**src/rtl/xfer_responder.sv**
```systemverilog
// xfer_responder: responder side of the REQ/START/RDY/ENDD/ER/RT/STOP transfer protocol.
// Optional watchdog enabled by defining XFER_RESPONDER_TIMEOUT_EN.
module xfer_responder #(
    parameter int BEAT_W    = 8,
    parameter int MAX_RETRY = 3,
    parameter int TIMEOUT   = 16
) (
    input  logic              clk,
    input  logic              rst,
    input  logic              i_req,
    input  logic              i_start,
    input  logic              i_rdy,
    input  logic              i_endd,
    input  logic              i_er,
    input  logic              i_stop,
    input  logic              i_rt,
    output logic              o_ack,
    output logic              o_enable,
    output logic              o_status_valid,
    output logic              o_status_err,
    output logic [BEAT_W-1:0] o_status_beats,
    output logic              o_interrupt,
    output logic              o_busy
);
    localparam int RW = $clog2(MAX_RETRY + 2);
    localparam int WW = $clog2(TIMEOUT + 2);
`ifdef XFER_RESPONDER_TIMEOUT_EN
    localparam bit WD_EN = 1'b1;
`else
    localparam bit WD_EN = 1'b0;
`endif

    typedef enum logic [2:0] {IDLE, ACKW, ARMED, XFER, DONE, ERR} state_t;

    state_t            r_state, w_next;
    logic [BEAT_W-1:0] r_beat, w_beat, w_beat_inc;
    logic [RW-1:0]     r_retry, w_retry;
    logic [WW-1:0]     r_wd, w_wd_inc;
    logic              w_wd_hit, w_fin;

    assign w_beat_inc = &r_beat ? r_beat : r_beat + 1'b1;
    assign w_wd_inc   = r_wd + 1'b1;
    assign w_wd_hit   = WD_EN && (w_wd_inc == WW'(TIMEOUT));
    assign w_fin      = (w_next == DONE) || (w_next == ERR);

    always_comb begin
        w_next  = r_state;
        w_beat  = r_beat;
        w_retry = r_retry;
        case (r_state)
            IDLE:  w_next = i_req ? ACKW : IDLE;
            ACKW:  w_next = i_req ? ACKW : ARMED;
            ARMED: if (i_start) begin
                w_next  = XFER;
                w_beat  = '0;
                w_retry = '0;
            end
            XFER: if (i_stop) w_next = IDLE;
            else if (i_er) w_next = ERR;
            else if (i_rt) begin
                if (r_retry == RW'(MAX_RETRY)) w_next = ERR;
                else begin
                    w_retry = r_retry + 1'b1;
                    w_beat  = '0;
                end
            end
            else if (i_endd) begin
                w_next = DONE;
                w_beat = i_rdy ? w_beat_inc : r_beat;
            end
            else if (i_rdy) w_beat = w_beat_inc;
            else if (w_wd_hit) w_next = ERR;
            default: w_next = IDLE;
        endcase
    end

    // Watchdog idles at zero outside XFER, so entering XFER always starts from a clean count.
    always_ff @(posedge clk) begin
        if (!rst || !WD_EN || r_state != XFER || i_rdy || i_rt || i_endd) r_wd <= '0;
        else r_wd <= w_wd_inc;
    end

    // Outputs are registered from the next state so they line up with the state they describe.
    always_ff @(posedge clk) begin
        if (!rst) begin
            r_state        <= IDLE;
            r_beat         <= '0;
            r_retry        <= '0;
            o_ack          <= 1'b0;
            o_enable       <= 1'b0;
            o_busy         <= 1'b0;
            o_status_valid <= 1'b0;
            o_status_err   <= 1'b0;
            o_status_beats <= '0;
            o_interrupt    <= 1'b0;
        end else begin
            r_state        <= w_next;
            r_beat         <= w_beat;
            r_retry        <= w_retry;
            o_ack          <= w_next == ACKW;
            o_enable       <= w_next == XFER;
            o_busy         <= w_next != IDLE;
            o_status_valid <= w_fin;
            o_status_err   <= w_next == ERR;
            o_interrupt    <= w_fin;
            if (w_fin) o_status_beats <= w_beat;
        end
    end
endmodule

```
**config.mk**
```make
export PLATFORM = ihp-sg13g2
export DESIGN_NAME = xfer_responder
export DESIGN_NICKNAME = d
export VERILOG_FILES = /design/src/rtl/xfer_responder.sv
export SDC_FILE = /design/constraint.sdc
export NUM_CORES = 1
export LEC_CHECK = 0
export ABC_AREA = 1
export BUFFER_PORTS_ARGS = -buffer_cell sg13g2_buf_2
export CORE_MARGIN = 18
export CORE_UTILIZATION = 30
export CTS_BUF_LIST = sg13g2_buf_4 sg13g2_buf_8 sg13g2_buf_16
export DETAILED_ROUTE_END_ITERATION = 6
export REMOVE_ABC_BUFFERS = 1
export SYNTH_ARGS = -nofsm -noshare
export SYNTH_HDL_FRONTEND = slang
export SYNTH_SLANG_ARGS = --single-unit
```
**constraint.sdc**
```tcl
create_clock -name clk -period 1.3 [get_ports clk]
set_input_delay 0.065 -clock clk [delete_from_list [all_inputs] [get_ports clk]]
set_output_delay 0.065 -clock clk [all_outputs]
set_load 0.02 [all_outputs]
```
==> results.cfg, run 1 <==
[detailed_routing]
wl_per_cell_um = 19.0
ant_nets = 0
top_layer_used = Metal4
num_vias = 1265
wirelength_um = 4630
drc_errors = 0
metal3_length_um = 2090
drtPass1Iterations = 4
dr_wl_metal4_um = 72
wl_metal2_um = 2470
first_iter_violations = 103
drt-vias-per-instance = 5.18

[sta]
finalSetupViolations = 0
maxSlewViolCount = 0
final.setup_skew_ns = 0.00110
hold_slack_ns = 0.0656
slew_headroom_pct = 91.3
tightestPinTransition_ns = 0.219
period_needed_ns = 1.15
fin_setup_tns_ns = 0
max_freq_ghz = 0.867
fin_crit_sh_pct = 88.7
rsz0062_at_grt = no
hold_violations = 0
fanout_violations = 0

[power_and_ir_drop]
p_seq_share_pct = 73.5
switchingPower_uw = 226
comb_power_share_pct = 5.3
power_leakage_nw = 338
peakVddDrop_mv = 3.12
switching_share_pct = 15.2
powerDensity_nw_per_um2 = 483
clkPwrFrac_pct = 21.2
p_int_mw = 1.26

[clocking]
clk_path_buf_depth = 2
htreeDepth = 2
clkSlewWorstSetupHoldPaths_ns = 0.05
cts_root_buf = buf_4
cts_num_sinks = 26
cts_buffers = 5
cts_tree = built
insertion_delay_ns = 0.19
cts-resized-gates = 0

[cells_and_area]
fillers = 571
fin_cells = 244
multiInputGateArea_um2 = 1140
area_growth_pct = 18.1
fin_util_pct = 36.7
drive_above_1_share_pct = 17.6
fin_nets = 253
antennaDiodeCount = 0
regArea_um2 = 1270

[synthesis]
synth.avg_cell_area_um2 = 14.0
synth_ff_type = dfrbpq_1
ys_types = 25
synth.cell_area_um2 = 2610
yosysWarnings = 1
yosysSeqAreaShare_pct = 48.8
synth_top_cell_by_area = dfrbpq_1
yosys.area.top_type_share_pct = 48.8
synthTopCellsByArea = dfrbpq_1 (49%), nand2_1 (9.5%), nor2_1 (7.5%)
synth.ff_latch_count = 26
syn-instance-count = 187
yosysMostFrequentCell = nand2_1
synth_common_cells = nand2_1 (34), nor2_1 (27), dfrbpq_1 (26), inv_1 (21), o21ai_1 (14)

[run_status]
outcome = completed

[min_path]
min_path_type = in2reg

[setup_path]
cp.arrival_ns = 1.23
crit_type = reg2reg
critPathLaunchType = flip-flop
path_common_cell = nand2_1
path_max_fanout = 7
path_buf_inv = 1
max_stage_delay_ns = 0.22
path_cells = nand2_1 -> nor2_1 -> nand2_1 -> nand2_1 -> nor2b_1 -> nor2_2 -> buf_2 -> o21ai_1 -> a21oi_2
end_kind = flip-flop
path_delay_family = simple AND/OR/NAND/NOR gates
cp.required_ns = 1.37
cpMaxStageDelayCell = dfrbpq_1

[grt]
grt_pass1_wl_um = 7310
grt_max_degree = 9
antenna_found_initial = 0
track_usage_pct = 4.01
grt_pass1_vias = 1302
grt_overflow = 0

[placed_design]
portBuffers = 22
routabilityCongestion = 0.458
dpl.cell_count = 235
hpwl_um = 3680

[die]
io_pins = 23
start_util_pct = 31.1
fp.dieArea_um2 = 16700
die_h_um = 129
core_um2 = 8400
dieWidth_um = 129
num_rows = 24
tap_cells = 0

[run]
max_cap_violations = 0
[power groups by stage]
| stage | clock (mW) | combinational (mW) | sequential (mW) |
|---|---|---|---|
| after floorplan | 0 | 0.0417 | 1.11 |
| after CTS | 0.335 | 0.0785 | 1.09 |
| final | 0.317 | 0.0790 | 1.09 |
| after global placement | 0 | 0.0787 | 1.11 |
| after detailed placement | 0 | 0.0780 | 1.11 |
| after global routing | 0.358 | 0.0889 | 1.09 |
[metal layers]
| metal | vias to the layer above | track usage [%] |
|---|---|---|
| Metal4 | 0 | 0.0574 |
| Metal5 | - | 0 |
| Metal2 | 546 | 9.47 |
| Metal3 | 14 | 6.80 |
| Metal1 | 705 | - |
[through the flow]
step	setup WS, ns	total power [mW]	cell area, um2
2_1_floorplan	0.0870	1.16	2750
3_3_place_gp	0.128	1.19	2990
3_5_place_dp	0.105	1.19	2990
4_1_cts	0.0807	1.51	3070
5_1_grt	0.00359	1.54	3080
6_report	0.146	1.49	3080
[area by class of cell]
cell class	count	area share (%)
multi-input cells	132	37.1
tie cells	26	6.12
clock buffers	5	2.35
flip-flops and latches	26	41.3
clock inverters	2	0.353
repair buffers	29	8.29
inverters	24	4.53
[final timing paths]
path	slack [ns]	startpoint	cells past startpoint	endpoint
min	0.07	i_req	3	o_ack
min reg2reg	0.29	r_retry[2]	1	r_retry[2]
max reg2reg	0.15	r_retry[0]	9	o_status_beats[5]
max	0.15	r_retry[0]	9	o_status_beats[5]
[what timing repair did]
action / CTS / global route
hold buffers: 0 / 0
setup buffers: 0 / 2
setup endpoints to repair: 0 / 6
[registers in the layout, summed over array words and instances, names as in the netlist]
signal          count
o_status_beats      8
r_beat              8
r_retry             3
r_state             2
o_ack               1
o_busy              1
o_enable            1
o_interrupt         1
o_status_err        1
[layout by cell type (no fill, tap or decap), types with 2 or more instances in the layout]
master / n
o21ai_1: 14
dfrbpq_1: 26
buf_2: 25
nand2b_1: 4
a21oi_1: 13
nor2_1: 27
nand3_1: 12
nor2b_1: 6
buf_4: 5
nor4_1: 2
nor3_2: 2
tiehi: 26
inv_1: 23
nand2_1: 34
nor3_1: 5
and2_1: 2
a21oi_2: 4
inv_2: 2
buf_1: 4
nor2_2: 3
[worst register-to-register path: stages, from the launching register on]
cell and delay [ns]:
dfrbpq_1 0.22, nand2_1 0.08, nor2_1 0.09, nand2_1 0.09
nand2_1 0.06, nor2b_1 0.05, nor2_2 0.14, buf_2 0.17
o21ai_1 0.09, a21oi_2 0.06
[cell families after synthesis]
kind of cell | Yosys count | share of synthesized area, %
flops | 26 | 48.8
simple gates | 99 | 31.3
buf+inv | 28 | 7.16
compound gates | 33 | 12.5
other cells | 1 | 0.278
(Power assumes the default switching activity.)
==> run 2: changes to the inputs <==
ABC_AREA = 0   (was 1)
==> run 2 against run 1 <==
Highest routed layer unchanged. Clock skew grew 0.0091 ns. Area after synthesis grew 4.9%. Cell count shrank 1.2%. Global-route usage grew 0.45 points. Non-clock buffer count grew 9. Combinational power grew 21%. Worst hold slack lost 0.031 ns. Sequential share of layout area shrank 1.6 points. Maximum frequency shrank 3.9%. Count of clock-buffer cells in the layout is the same. Power grew 1.9%. Design area grew 4.1%.
==> results.cfg, run 2 <==
[synthesis]
synthTopCellsByArea = dfrbpq_1 (47%), o21ai_1 (7.0%), a21oi_1 (6.3%)
synth_ff_type = dfrbpq_1
syn-instance-count = 180
synth_top_cell_by_area = dfrbpq_1
ys_types = 31
synth_common_cells = dfrbpq_1 (26), o21ai_1 (21), a21oi_1 (19), nor2_1 (15), inv_1 (14)
yosys.area.top_type_share_pct = 46.5
yosysSeqAreaShare_pct = 46.5
synth.avg_cell_area_um2 = 15.2
synth.cell_area_um2 = 2740
synth.ff_latch_count = 26
yosysWarnings = 1
yosysMostFrequentCell = dfrbpq_1

[cells_and_area]
drive_above_1_share_pct = 12.9
reg.largest.list = o_status_beats: 8 flops, r_beat: 8 flops, r_retry: 3 flops
antennaDiodeCount = 0
area_growth_pct = 17.3
layout_common_cells = dfrbpq_1 (26), tiehi (26), buf_2 (22), o21ai_1 (21), a21oi_1 (19)
fillers = 605
fin_area_um2 = 3210
fin_nets = 250

[clocking]
postCtsHoldBufs = 0
cts_num_sinks = 26
clk_path_buf_depth = 2
clkSlewWorstSetupHoldPaths_ns = 0.06
htreeDepth = 2
cts-resized-gates = 0
cts_setup_buffers = 0
cts_buffers = 5
cts_tree = built
insertion_delay_ns = 0.20
cts_root_buf = buf_4

[min_path]
hp-start = i_req
min_path_type = in2reg

[grt]
grt_overflow = 0
grt_pass1_wl_um = 8470
antenna_found_initial = 0
grt_max_degree = 9
grt_pass1_vias = 1406
track_usage_pct = 4.46

[setup_path]
crit_type = reg2reg
end_kind = flip-flop
r2r-start = r_state[1]
critPathLaunchType = flip-flop
worstSetupStartpoint = r_state[1]
path_max_fanout = 7
cp.arrival_ns = 1.27
cp.required_ns = 1.37

[placed_design]
dpl_cell_area_um2 = 3130
portBuffers = 22
routabilityCongestion = 0.478
hpwl_um = 4220

[sta]
period_needed_ns = 1.20
maxSlewViolCount = 0
tightestPinTransition_ns = 0.277
finalSetupViolations = 0
hold_violations = 0
fin_setup_tns_ns = 0
max_freq_ghz = 0.833
fanout_violations = 0
final.setup_skew_ns = 0.0102
slew_headroom_pct = 89.0
rsz0062_at_grt = no
fin_crit_sh_pct = 92.4

[power_and_ir_drop]
powerDensity_nw_per_um2 = 473
totalPowerFinal_mw = 1.52
power_leakage_nw = 366
peakVddDrop_mv = 3.18

[die]
dieWidth_um = 132
io_pins = 23
core_um2 = 8980
num_rows = 25
die_h_um = 132
fp.dieArea_um2 = 17300
start_util_pct = 30.5
tap_cells = 0

[detailed_routing]
drtPass1Iterations = 4
num_vias = 1430
wl_per_cell_um = 22.2
first_iter_violations = 68
drc_errors = 0
ant_nets = 0
wirelength_um = 5350
drt-vias-per-instance = 5.93

[run_status]
outcome = completed

[run]
max_cap_violations = 0
==> run 2: cell type report <==
cell class / count / area (um2) / share of cell area, %
clock buffers: 5 / 72.6 / 2.26
clock inverters: 2 / 10.9 / 0.339
inverters: 14 / 76.2 / 2.37
multi-input cells: 130 / 1270 / 39.7
flip-flops and latches: 26 / 1270 / 39.7
tie cells: 26 / 189 / 5.88
repair buffers: 38 / 316 / 9.83
==> run 2: final timing paths <==
check | endpoint | slack [ns] | cells after the start
setup / recovery | o_status_beats[4] | 0.1 | 6
hold / removal | o_ack | 0.03 | 3
setup reg to reg | o_status_beats[4] | 0.1 | 6
hold reg to reg | o_status_beats[0] | 0.29 | 2
==> run 2: cells by family (layout without fill, tap and decap cells) <==
kind of cell           count (synthesis)  count (layout)  share of synthesized area (%)
AND/OR/NAND/NOR                       77              77                           26.5
buffers and inverters                 23              59                           6.69
XOR/XNOR                               1               1                          0.530
other                                  1              26                          0.265
AO/OA/AOI/OAI                         48              48                           16.8
flip-flops                            26              26                           46.5
multiplexers                           4               4                           2.65
==> run 2: metal layers <==
metal / global-route usage (%) / vias up / routed length (um)
Metal1: - / 755 / -
Metal2: 11.2 / 631 / 2670
Metal3: 7.14 / 44 / 2460
Metal4: 0 / 0 / 212
Metal5: 0 / - / 0
==> run 2: metrics by stage <==
stage               hold WS [ns]  utilization (%)  cells  setup WS [ns]
floorplan                  0.145                -    196         0.0992
global placement           0.245             34.8    234          0.152
detailed placement         0.247             34.8    234          0.129
CTS                       0.0220             35.8    241          0.104
global route              0.0202             35.8    241         0.0236
finish                    0.0348             35.8    241         0.0993
==> run 2: power by group <==
group	total, mW	switching, mW	internal, mW
Sequential	1.09	0.00359	1.09
Clock	0.331	0.183	0.147
Combinational	0.0955	0.0662	0.0293
Total	1.52	0.253	1.27
==> run 2: worst max-delay path: stages, from the launching register on <==
cell and delay, ns:
dfrbpq_1 0.25, nand3b_1 0.14, buf_1 0.16, nor4_2 0.15, and3_1 0.18, a22oi_1 0.10, a21oi_1 0.10
